## src/rtl/pixel_scaler.sv

```systemverilog
// Integer image scaler: streams a source frame out of a synchronous ROM and writes a
// replicated, decimated or block-averaged copy into the frame buffer in raster order.
module pixel_scaler #(
    parameter int unsigned DATA_W    = 8,
    parameter int unsigned IN_W      = 160,
    parameter int unsigned IN_H      = 120,
    parameter int unsigned SHIFT     = 1,
    parameter int unsigned ROM_LAT   = 1,
    parameter int unsigned RD_ADDR_W = 15,
    parameter int unsigned WR_ADDR_W = 17
) (
    input  logic                 clk,
    input  logic                 rst,
    input  logic                 start,
    input  logic [1:0]           mode,
    output logic                 rd_en,
    output logic [RD_ADDR_W-1:0] rd_addr,
    input  logic [DATA_W-1:0]    rd_data,
    output logic                 wr_en,
    output logic [WR_ADDR_W-1:0] wr_addr,
    output logic [DATA_W-1:0]    wr_data,
    output logic                 busy,
    output logic                 done
);
    localparam int unsigned ACC_W = DATA_W + 2 * SHIFT;
    localparam int unsigned CNT_W = $clog2(((IN_W > IN_H) ? IN_W : IN_H) << SHIFT) + 1;
    localparam int unsigned ADR_W = RD_ADDR_W;

    localparam logic [CNT_W-1:0] OW_UP = CNT_W'((IN_W << SHIFT) - 1);
    localparam logic [CNT_W-1:0] OH_UP = CNT_W'((IN_H << SHIFT) - 1);
    localparam logic [CNT_W-1:0] OW_DN = CNT_W'((IN_W >> SHIFT) - 1);
    localparam logic [CNT_W-1:0] OH_DN = CNT_W'((IN_H >> SHIFT) - 1);

    typedef enum logic [1:0] {S_IDLE, S_RUN, S_DRAIN, S_DONE} state_t;

    state_t               state_q;
    logic                 avg_q, down_q, last_q;
    logic [CNT_W-1:0]     ox_q, oy_q, ox_d, oy_d;
    logic [SHIFT-1:0]     di_q, dj_q, di_d, dj_d;
    logic [ROM_LAT:0]     tv_q, tf_q, tl_q;
    logic [ACC_W-1:0]     acc_q, acc_d;
    logic [WR_ADDR_W-1:0] wr_cnt_q;
    logic                 rd_en_q, wr_en_q, busy_q, done_q;
    logic [RD_ADDR_W-1:0] rd_addr_q;
    logic [WR_ADDR_W-1:0] wr_addr_q;
    logic [DATA_W-1:0]    wr_data_q, wr_data_d;

    logic             avg_c, down_c, issue_c, pipe_empty_c;
    logic             sub_first_c, sub_last_c, ox_last_c, oy_last_c;
    logic [ADR_W-1:0] row_c, col_c, addr_c;

    // The first read is issued on the start edge, before mode is latched
    always_comb begin
        avg_c  = avg_q;
        down_c = down_q;
        if (state_q == S_IDLE) begin
            avg_c  = (mode == 2'd2);
            down_c = (mode == 2'd1) || (mode == 2'd2);
        end
    end

    always_comb begin
        issue_c      = ((state_q == S_IDLE) && start) || ((state_q == S_RUN) && !last_q);
        pipe_empty_c = ~|tv_q;
        sub_first_c  = !avg_c || ((di_q == '0) && (dj_q == '0));
        sub_last_c   = !avg_c || ((&di_q) && (&dj_q));
        ox_last_c    = (ox_q == (down_c ? OW_DN : OW_UP));
        oy_last_c    = (oy_q == (down_c ? OH_DN : OH_UP));
    end

    // Source address of the read about to be issued
    always_comb begin
        if (down_c) begin
            row_c = (ADR_W'(oy_q) << SHIFT) + ADR_W'(di_q);
            col_c = (ADR_W'(ox_q) << SHIFT) + ADR_W'(dj_q);
        end else begin
            row_c = ADR_W'(oy_q) >> SHIFT;
            col_c = ADR_W'(ox_q) >> SHIFT;
        end
        addr_c = row_c * ADR_W'(IN_W) + col_c;
    end

    // Walk dj, di, ox, oy; wraps back to zero after the final read of the frame
    always_comb begin
        ox_d = ox_q;
        oy_d = oy_q;
        di_d = di_q;
        dj_d = dj_q;
        if (!sub_last_c) begin
            dj_d = dj_q + SHIFT'(1);
            if (&dj_q) begin
                di_d = di_q + SHIFT'(1);
            end
        end else begin
            di_d = '0;
            dj_d = '0;
            if (ox_last_c) begin
                ox_d = '0;
                oy_d = oy_last_c ? '0 : oy_q + CNT_W'(1);
            end else begin
                ox_d = ox_q + CNT_W'(1);
            end
        end
    end

    always_comb begin
        acc_d     = (tf_q[ROM_LAT] ? ACC_W'(0) : acc_q) + ACC_W'(rd_data);
        wr_data_d = avg_q ? DATA_W'(acc_d >> (2 * SHIFT)) : rd_data;
    end

    always_ff @(posedge clk) begin
        if (rst) begin
            state_q   <= S_IDLE;
            avg_q     <= 1'b0;
            down_q    <= 1'b0;
            last_q    <= 1'b0;
            ox_q      <= '0;
            oy_q      <= '0;
            di_q      <= '0;
            dj_q      <= '0;
            tv_q      <= '0;
            tf_q      <= '0;
            tl_q      <= '0;
            acc_q     <= '0;
            wr_cnt_q  <= '0;
            rd_en_q   <= 1'b0;
            rd_addr_q <= '0;
            wr_en_q   <= 1'b0;
            wr_addr_q <= '0;
            wr_data_q <= '0;
            busy_q    <= 1'b0;
            done_q    <= 1'b0;
        end else begin
            // Tags ride alongside each read so the data can be matched ROM_LAT cycles later
            tv_q    <= {tv_q[ROM_LAT-1:0], issue_c};
            tf_q    <= {tf_q[ROM_LAT-1:0], sub_first_c};
            tl_q    <= {tl_q[ROM_LAT-1:0], sub_last_c};
            wr_en_q <= 1'b0;
            done_q  <= 1'b0;

            if (tv_q[ROM_LAT]) begin
                acc_q <= acc_d;
                if (tl_q[ROM_LAT]) begin
                    wr_en_q   <= 1'b1;
                    wr_addr_q <= wr_cnt_q;
                    wr_data_q <= wr_data_d;
                    wr_cnt_q  <= wr_cnt_q + WR_ADDR_W'(1);
                end
            end

            rd_en_q <= issue_c;
            if (issue_c) begin
                rd_addr_q <= addr_c;
                ox_q      <= ox_d;
                oy_q      <= oy_d;
                di_q      <= di_d;
                dj_q      <= dj_d;
                last_q    <= sub_last_c && ox_last_c && oy_last_c;
            end

            case (state_q)
                S_IDLE: begin
                    if (start) begin
                        state_q  <= S_RUN;
                        busy_q   <= 1'b1;
                        avg_q    <= avg_c;
                        down_q   <= down_c;
                        wr_cnt_q <= '0;
                    end
                end
                S_RUN: begin
                    if (last_q) begin
                        state_q <= S_DRAIN;
                    end
                end
                S_DRAIN: begin
                    if (pipe_empty_c) begin
                        state_q <= S_DONE;
                        done_q  <= 1'b1;
                        busy_q  <= 1'b0;
                    end
                end
                S_DONE: begin
                    state_q <= S_IDLE;
                end
                default: begin
                    state_q <= S_IDLE;
                end
            endcase
        end
    end

    assign rd_en   = rd_en_q;
    assign rd_addr = rd_addr_q;
    assign wr_en   = wr_en_q;
    assign wr_addr = wr_addr_q;
    assign wr_data = wr_data_q;
    assign busy    = busy_q;
    assign done    = done_q;

endmodule

```

## config.mk

```make
export PLATFORM = ihp-sg13g2
export DESIGN_NAME = pixel_scaler
export DESIGN_NICKNAME = d
export VERILOG_FILES = /design/src/rtl/pixel_scaler.sv
export SDC_FILE = /design/constraint.sdc
export NUM_CORES = 1
export LEC_CHECK = 0
export BUFFER_PORTS_ARGS = -buffer_cell sg13g2_buf_2
export CAP_MARGIN = 10
export CORE_MARGIN = 20
export CORE_UTILIZATION = 55
export DETAILED_ROUTE_END_ITERATION = 8
export PLACE_DENSITY = 0.83
export SLEW_MARGIN = 20
export SYNTH_ARGS = -nofsm -noshare
export SYNTH_HDL_FRONTEND = slang
export SYNTH_SLANG_ARGS = --single-unit
```

## constraint.sdc

```tcl
create_clock -name clk -period 1.95 [get_ports clk]
set_input_delay 0.0975 -clock clk [delete_from_list [all_inputs] [get_ports clk]]
set_output_delay 0.0975 -clock clk [all_outputs]
set_load 0.02 [all_outputs]
```

==> results of run 1 <==
[kinds of logic after synthesis]
group,Yosys count,synth area share
buffers and inverters,94,0.0628
other,1,0.000615
and+or+nand+nor,350,0.246
DFF,103,0.427
AOI/OAI and AO/OA,178,0.149
muxes,17,0.0264
xor gates and xnor gates,72,0.0885
[cell usage in the layout, fill, tap and decap left out, types with 5 or more instances in the layout]
| cell | instances |
|---|---|
| xor2_1 | 21 |
| inv_1 | 38 |
| tiehi | 103 |
| dfrbpq_1 | 99 |
| a221oi_1 | 15 |
| buf_2 | 71 |
| o21ai_1 | 53 |
| buf_1 | 72 |
| nand4_1 | 10 |
| nand3_1 | 21 |
| nand2b_1 | 16 |
| a21oi_1 | 87 |
| and2_1 | 17 |
| nand3b_1 | 5 |
| nor3_1 | 21 |
| a21o_1 | 11 |
| nor3_2 | 6 |
| buf_16 | 16 |
| a22oi_1 | 8 |
| mux2_1 | 15 |
| nor2_2 | 6 |
| nor2b_1 | 8 |
| nor2_1 | 95 |
| xnor2_1 | 51 |
| nand2_1 | 117 |
[worst reg2reg max path, delay by kind of cell, from the launching register on]
| kind | cells | stage delay [ps] |
|---|---|---|
| AND/OR/NAND/NOR | 4 | 350 |
| buffers and inverters | 2 | 250 |
| XOR/XNOR | 1 | 120 |
| AO/OA/AOI/OAI | 2 | 330 |
| multiplexers | 3 | 500 |
| flip-flops | 1 | 180 |
[worst max path at each step]
stage | end | slack (ps)
final | rd_addr[12] | 80
after global routing | rd_addr[13] | -60
after CTS | rd_addr[14] | 10
after detailed placement | rd_addr[14] | -5
after global placement | rd_addr[14] | 30
after floorplan | rd_addr[14] | 10
[synth_stat cells, drive strengths merged (5+ instances only)]
master  number  area, um^2
xnor2       51         740
nand4       10         109
nor2b        8        72.6
buf         65         584
or2          5        47.2
nand2b      16         145
a21oi       91         831
xor2        21         305
nor3        27         259
nor4         7        87.1
and2        19         172
nand3b       5        63.5
mux2        17         312
nand2      121         878
nand3       21         191
o21ai       53         481
a22oi        8        86.8
dfrbpq     103        5050
nor2       101         744
a21o        11         140
a221oi      15         218
inv         29         158
[final cells by class]
class / instances / area (um^2)
Tie cell: 103 / 748
Fill cell: 1034 / 6840
Multi-Input combinational cell: 617 / 6110
Clock inverter: 9 / 49.0
Sequential cell: 103 / 5050
Inverter: 29 / 158
Clock buffer: 17 / 749
Timing Repair Buffer: 147 / 1250
[per-layer routing]
layer | vias up | share of wire
Metal1 | 3119 | -
Metal2 | 2587 | 0.55
Metal3 | 174 | 0.41
Metal4 | 0 | 0.036
Metal5 | - | 0
[what timing repair did]
action / CTS / global route
gates cloned: 0 / 0
gates resized for setup: 2 / 32
pin swaps: 2 / 17
hold buffers: 0 / 0
setup endpoints to repair: 3 / 19
setup buffers: 1 / 9
[sequential cells by signal (all words and copies together), names as in the netlist, 2 cells and up]
| register | count |
|---|---|
| oy_q | 10 |
| tl_q | 2 |
| state_q | 2 |
| wr_cnt_q | 17 |
| acc_q | 10 |
| wr_addr | 17 |
| rd_addr | 15 |
| tf_q | 2 |
| ox_q | 10 |
| wr_data | 8 |
| tv_q | 2 |
[power breakdown]
part	total (mW)	internal (mW)	switching, mW
Clock	1.87	1.24	0.627
Combinational	0.363	0.132	0.231
Sequential	2.95	2.92	0.0281
[per-stage QoR]
stage          total power [mW]  setup TNS (ps)  std cells
3_3_place_gp               3.30               0        989
6_report                   5.18               0       1025
3_5_place_dp               3.31           -4.57        989
2_1_floorplan              3.22               0        917
5_1_grt                    5.33            -183       1025
4_1_cts                    5.18               0       1016
==> results.py, run 1 <==
metrics = {
    "power_and_ir_drop": {
        "power_density_nw_per_um2": 367,
        "ir_worst_vdd_mv": 7.90,
        "p_leak_nw": 503,
    },
    "place": {
        "place_ws_ps": -4.57,
        "dpl_cell_area_um2": 13100,
        "place_hpwl_um": 16200,
        "gp_routability_congestion": 0.480,
        "portBuffers": 56,
    },
    "setup_path": {
        "cp_cell_sequence": "nor2_2 -> mux2_2 -> buf_8 -> mux2_1 -> mux2_1 -> xnor2_1 -> nand2_2 -> a221oi_1 -> buf_2 -> nor3_2 -> nand3b_1 -> a21oi_1",
        "crit_arrival_ps": 2040,
        "max_stage_delay_ps": 250,
        "crit_family": "multiplexers",
        "r2r_end": "rd_addr[12]",
        "cp_common_cell": "mux2_1",
        "setup.worst_path.start": "state_q[1]",
        "r2r_slack_ps": 80,
        "slowest_stage": "a221oi_1",
        "path_depth": 12,
        "critical_path_required_ps": 2120,
        "crit_path_start_kind": "register",
        "path_max_fanout": 7,
        "critPathBufInv": 2,
        "end_kind": "register",
        "timing.rr.start": "state_q[1]",
        "r2r.worst_path.cells": 12,
        "path_class": "reg -> reg",
    },
    "yosys": {
        "ys_types": 36,
        "seq_area_frac_synth": 0.427,
        "synth-seq-cells": 103,
        "ys.flop_type": "dfrbpq_1",
        "yosys_warnings": 1,
        "synth.avg_cell_area_um2": 14.5,
        "syn-instance-count": 815,
        "netlist_area_um2": 11800,
    },
    "clock_tree": {
        "clkSlewWorstSetupHoldPaths_ps": 30,
        "cts_buffers": 17,
        "root_buffer": "buf_8",
        "clock_path_buffers": 2,
        "cts_tree": "built",
        "cts_sinks": 103,
        "clkLatencyLatePin_ps": 300,
        "htreeDepth": 4,
    },
    "sta": {
        "slew_violations": 0,
        "drv_fanout": 1,
        "grt_setup_unrepaired": "yes",
        "min_period_ps": 1870,
        "fin_crit_sh": 0.959,
        "max_slew.worst_pin.slew_ps": 297,
        "whs_ps": 44.1,
        "timing.fmax_ghz": 0.535,
        "layout_setup_ws_ps": 80.2,
        "finalSetupViolCount": 0,
        "slew_headroom": 0.882,
        "hold_viol_final": 0,
        "skew_ps": 7.38,
    },
    "die": {
        "core_area_um2": 21000,
        "initial_core_util": 0.563,
        "dieArea_um2": 34800,
        "die_w_um": 187,
        "die_h_um": 187,
        "ioPinCount": 57,
        "num_rows": 38,
        "tapcell.inserted": 0,
    },
    "grt": {
        "top_usage_layer": "Metal2",
        "antenna_found_initial": 0,
        "grt_overflow": 0,
        "grt.metal2_usage": 0.219,
        "grt_pass1_wl_um": 34200,
        "metal4_usage": 0.000523,
        "grt_pass1_vias": 5658,
        "grt_max_degree": 17,
        "metal3_usage": 0.126,
        "grt_use_total": 0.0838,
    },
    "worst_hold_path": {
        "worstHoldPathType": "in -> reg",
        "hold_end": "acc_q[0]",
        "hold_path_startpoint": "rd_data[0]",
        "hold_depth": 3,
    },
    "run": {
        "max_cap_violations": 0,
    },
    "drt": {
        "drt-metal2-wl_um": 12000,
        "drc": 0,
        "routed_via_density": 5.74,
        "dr_wl_metal3_um": 8940,
        "routed_wirelength_um": 21700,
        "vias": 5880,
        "wl_metal4_um": 791,
        "firstDrtPassIters": 5,
        "drt_iter0_drc": 399,
        "drtAntennaViolNets": 0,
        "wire_per_inst_um": 21.2,
    },
    "status": {
        "violations": "max-fanout violations",
        "outcome": "finished, violations left",
    },
    "final_layout": {
        "antenna_cells": 0,
        "finalInstanceArea_um2": 14100,
        "post-route-util": 0.674,
        "area_growth_pct": 19.6,
        "nNetsFinal": 1031,
        "final_layout_size_suffix_gt1_frac": 0.121,
    },
}
No activity file was read; power rests on OpenSTA's default activity.
==> run 2, diff against run 1 <==
CORE_UTILIZATION = 60   (was 55)
PLACE_DENSITY = 0.86   (was 0.83)
REMOVE_ABC_BUFFERS = 1   (was not set)
clock period = 2.1 ns   (was 1.95 ns; I/O delays follow)
==> results.py, run 2 (synthesized netlist as in run 1, its figures left out) <==
metrics = {
    "status": {
        "outcome": "finished, violations left",
        "violations": "max-fanout violations",
    },
    "sta": {
        "slew_violations": 0,
        "timing.fmax_ghz": 0.501,
        "skew_ps": 5.43,
        "layout_setup_ws_ps": 104,
        "hold_viol_final": 0,
        "fin_crit_sh": 0.950,
        "drv_fanout": 1,
        "slew_headroom": 0.799,
        "finalSetupViolCount": 0,
        "max_slew.worst_pin.slew_ps": 504,
        "min_period_ps": 2000,
    },
    "power_and_ir_drop": {
        "power.net_switching_mw": 0.842,
        "pwr-share-clk": 0.365,
        "pwr-share-seq": 0.568,
        "p_leak_nw": 396,
        "ir_worst_vdd_mv": 8.75,
        "intPower_mw": 3.97,
        "switching_share": 0.175,
        "power_density_nw_per_um2": 347,
        "combPwrFrac": 0.067,
    },
    "place": {
        "portBuffers": 56,
        "gp_routability_congestion": 0.514,
        "place_hpwl_um": 16100,
        "place_ws_ps": 52.7,
    },
    "die": {
        "num_rows": 36,
        "die_h_um": 180,
        "die_w_um": 180,
        "initial_core_util": 0.621,
        "core_area_um2": 19000,
        "dieArea_um2": 32500,
        "tapcell.inserted": 0,
        "ioPinCount": 57,
    },
    "grt": {
        "grt.metal2_usage": 0.241,
        "grt_max_degree": 17,
        "grt_pass1_vias": 5762,
        "metal3_usage": 0.127,
        "top_usage_layer": "Metal2",
        "metal4_usage": 0,
        "antenna_found_initial": 0,
        "grt_overflow": 0,
        "grt_pass1_wl_um": 35000,
        "grt_use_total": 0.0887,
    },
    "run": {
        "max_cap_violations": 0,
    },
    "setup_path": {
        "cp_cell_sequence": "buf_2 -> buf_1 -> mux2_1 -> nand2_1 -> a221oi_1 -> nor4_2 -> xnor2_1 -> a221oi_1 -> buf_2 -> nor3_2 -> nand3b_1 -> a21oi_1",
        "path_max_fanout": 7,
        "critPathBufInv": 3,
        "path_class": "reg -> reg",
        "crit_arrival_ps": 2160,
        "max_stage_delay_ps": 290,
        "crit_family": "compound AO/OA/AOI/OAI gates",
        "end_kind": "register",
        "slowest_stage": "a221oi_1",
        "crit_path_start_kind": "register",
        "critical_path_required_ps": 2270,
    },
    "worst_hold_path": {
        "worstHoldPathType": "in -> reg",
    },
    "final_layout": {
        "nNetsFinal": 1016,
        "post-route-util": 0.730,
        "layout_common_cells": "121 x nand2_1, 103 x tiehi, 102 x dfrbpq_1, 97 x nor2_1, 90 x a21oi_1",
        "area_growth_pct": 17.4,
        "final_layout_size_suffix_gt1_frac": 0.0970,
        "antenna_cells": 0,
        "final_common_cell": "nand2_1",
    },
    "clock_tree": {
        "clkSlewWorstSetupHoldPaths_ps": 30,
        "cts_tree": "built",
        "cts_buffers": 17,
        "root_buffer": "buf_8",
        "htreeDepth": 4,
        "clkLatencyLatePin_ps": 290,
        "cts_sinks": 103,
        "clock_path_buffers": 2,
        "postCtsHoldBufs": 0,
    },
    "drt": {
        "firstDrtPassIters": 4,
        "drtAntennaViolNets": 0,
        "drt-metal2-wl_um": 12300,
        "drt_iter0_drc": 359,
        "drc": 0,
        "dr_wl_metal3_um": 8760,
        "vias": 5907,
        "routed_via_density": 5.85,
        "wl_metal4_um": 612,
        "wire_per_inst_um": 21.4,
        "routed_wirelength_um": 21700,
    },
}
[run 2: cell type report]
class / count / area, um^2
clock buffer: 17 / 749
clock inverter: 9 / 49.0
fill: 880 / 5140
inverter: 29 / 160
multi-input combinational: 617 / 6040
sequential: 103 / 5050
tie: 103 / 748
timing repair buffer: 132 / 1080
[run 2: final timing paths]
check / cells past startpoint / to / slack (ps) / startpoint
max: 12 / rd_addr[12] / 100 / oy_q[2]
min: 3 / down_q / 40 / start
max reg2reg: 12 / rd_addr[12] / 100 / oy_q[2]
min reg2reg: 1 / tf_q[1] / 260 / tf_q[0]
[run 2: what timing repair did]
item                                    4_1_cts  5_1_grt
endpoints found under the setup margin        0        6
resized for setup                             0       13
endpoints found under the hold margin         0        0
setup buffers                                 0        2
[run 2: worst reg2reg max path: stages (launching register included)]
cell and delay, ps:
dfrbpq_1 250, buf_2 160, buf_1 150, mux2_1 130, nand2_1 100, a221oi_1 210, nor4_2 80, xnor2_1 110
a221oi_1 290, buf_2 160, nor3_2 50, nand3b_1 110, a21oi_1 70
[run 2: power groups by stage]
| stage | combinational, mW | sequential, mW | clock (mW) |
|---|---|---|---|
| floorplan | 0.181 | 2.77 | 0 |
| global route | 0.355 | 2.74 | 1.86 |
| detailed placement | 0.309 | 2.76 | 0 |
| global placement | 0.302 | 2.76 | 0 |
| CTS | 0.314 | 2.73 | 1.79 |
| finish | 0.323 | 2.73 | 1.76 |
[run 2: layer usage]
metal,vias up,share of wire
Metal2,2643,0.57
Metal4,2,0.028
Metal3,165,0.40
Metal1,3097,-
Metal5,-,0.00014
[run 2: per-stage QoR]
| stage | setup TNS [ps] | instances | cell area [um^2] | hold WS [ps] | power (mW) |
|---|---|---|---|---|---|
| finish | 0 | 1010 | 13900 | 40.0 | 4.82 |
| global route | -35.7 | 1010 | 13900 | 34.6 | 4.95 |
| CTS | 0 | 1008 | 13800 | 26.3 | 4.83 |
| detailed placement | 0 | 982 | 13000 | 253 | 3.07 |
| global placement | 0 | 982 | 13000 | 252 | 3.06 |
| floorplan | -269 | 852 | 12000 | 158 | 2.95 |
==> run 3, diff against run 2 <==
CTS_BUF_LIST = sg13g2_buf_4 sg13g2_buf_8   (was not set)
==> results.py, run 3 (synthesized netlist as in run 1, its figures left out) <==
metrics = {
    "status": {
        "outcome": "finished, violations left",
        "violations": "max-fanout violations",
    },
    "die": {
        "ioPinCount": 57,
        "initial_core_util": 0.621,
        "die_h_um": 180,
        "dieArea_um2": 32500,
        "num_rows": 36,
        "die_w_um": 180,
        "core_area_um2": 19000,
        "tapcell.inserted": 0,
    },
    "grt": {
        "grt_overflow": 0,
        "grt_pass1_wl_um": 34200,
        "antenna_found_initial": 0,
        "grt_max_degree": 17,
        "grt_use_total": 0.0862,
        "grt_pass1_vias": 5720,
    },
    "setup_path": {
        "critical_path_required_ps": 2210,
        "end_kind": "register",
        "r2r.worst_path.cells": 12,
        "path_class": "reg -> reg",
        "r2r_slack_ps": 110,
        "crit_path_start_kind": "register",
        "path_max_fanout": 7,
        "timing.rr.start": "oy_q[2]",
        "r2r_end": "rd_addr[12]",
        "crit_arrival_ps": 2090,
    },
    "drt": {
        "firstDrtPassIters": 5,
        "drt_iter0_drc": 298,
        "routed_via_density": 5.81,
        "wire_per_inst_um": 20.7,
        "routed_wirelength_um": 20900,
        "drtAntennaViolNets": 0,
        "vias": 5868,
        "drc": 0,
    },
    "worst_hold_path": {
        "hold_end": "down_q",
        "worstHoldPathType": "in -> reg",
        "hold_path_startpoint": "start",
        "hold_depth": 3,
    },
    "final_layout": {
        "area_growth_pct": 14.4,
        "layout_common_cells": "121 x nand2_1, 103 x tiehi, 102 x dfrbpq_1, 98 x nor2_1, 90 x a21oi_1",
        "finalInstanceArea_um2": 13500,
        "nNetsFinal": 1016,
        "antenna_cells": 0,
        "final_layout_size_suffix_gt1_frac": 0.0950,
        "final_common_cell": "nand2_1",
    },
    "clock_tree": {
        "cts_sinks": 103,
        "cts_tree": "built",
        "root_buffer": "buf_8",
        "cts_buffers": 17,
        "clock_path_buffers": 2,
        "clkSlewWorstSetupHoldPaths_ps": 40,
        "htreeDepth": 4,
        "clkLatencyLatePin_ps": 230,
    },
    "sta": {
        "min_period_ps": 1990,
        "skew_ps": 9.63,
        "layout_setup_ws_ps": 111,
        "fin_crit_sh": 0.947,
        "hold_viol_final": 0,
        "timing.fmax_ghz": 0.503,
        "slew_violations": 0,
        "drv_fanout": 1,
        "tns_ps": 0,
        "finalSetupViolCount": 0,
        "slew_headroom": 0.805,
        "whs_ps": 94.8,
        "max_slew.worst_pin.slew_ps": 489,
    },
    "place": {
        "gp_routability_congestion": 0.514,
        "portBuffers": 56,
        "dpl_cell_area_um2": 13000,
        "place_ws_ps": 52.7,
        "place_hpwl_um": 16100,
    },
    "power_and_ir_drop": {
        "intPower_mw": 3.42,
        "power_density_nw_per_um2": 307,
        "finalPower_mw": 4.15,
        "ir_worst_vdd_mv": 4.32,
        "pwr-share-seq": 0.657,
        "power.net_switching_mw": 0.733,
        "switching_share": 0.176,
        "p_leak_nw": 405,
        "pwr-share-clk": 0.266,
        "combPwrFrac": 0.077,
    },
    "run": {
        "max_cap_violations": 0,
    },
}
## run 3: power by group through the flow
stage | sequential [mW] | combinational [mW] | clock (mW)
5_1_grt | 2.73 | 0.352 | 1.20
3_5_place_dp | 2.76 | 0.309 | 0
4_1_cts | 2.73 | 0.312 | 1.13
6_report | 2.73 | 0.318 | 1.10
3_3_place_gp | 2.76 | 0.302 | 0
2_1_floorplan | 2.77 | 0.181 | 0
## run 3: stage by stage
step	instances	util
2_1_floorplan	852	-
3_3_place_gp	982	0.685
3_5_place_dp	982	0.685
4_1_cts	1008	0.708
5_1_grt	1010	0.711
6_report	1010	0.711
## run 3: critical path, cell delays in order (launching register included)
cell and delay, ps:
dfrbpq_1 250, buf_2 150, buf_1 150, nand2_1 130, mux2_1 140, mux2_1 120, xnor2_1 100, nand2_1 110
a221oi_1 300, buf_2 160, nor3_2 50, nand3b_1 110, a21oi_1 70
## run 3: timing repair
action / in CTS / in global routing
setup buffers: 0 / 2
hold buffers: 0 / 0
gates resized for setup: 0 / 11
setup endpoints to repair: 0 / 4
## run 3: metal layers
layer,part of all wire,up-vias,GRT usage,wire length [um]
Metal3,0.41,185,0.125,8540
Metal1,-,3089,-,-
Metal2,0.55,2592,0.232,11500
Metal5,0.00053,-,0,11
Metal4,0.039,2,0.000686,812
## run 3: how the worst max path moves through the flow
stage | slack [ps] | from | endpoint
final | 110 | oy_q[2] | rd_addr[12]
after global routing | -20 | oy_q[2] | rd_addr[12]
after CTS | 30 | down_q | rd_addr[14]
after floorplan | -130 | tv_q[1] | wr_cnt_q[16]
after detailed placement | 50 | mode[1] | rd_addr[14]
after global placement | 140 | down_q | rd_addr[14]
## run 3: layout make-up
class	instances	area (um^2)
multi-input combinational	617	6030
tie	103	748
clock buffer	17	401
inverter	29	160
sequential	103	5050
clock inverter	9	49.0
timing repair buffer	132	1080
fill	919	5490
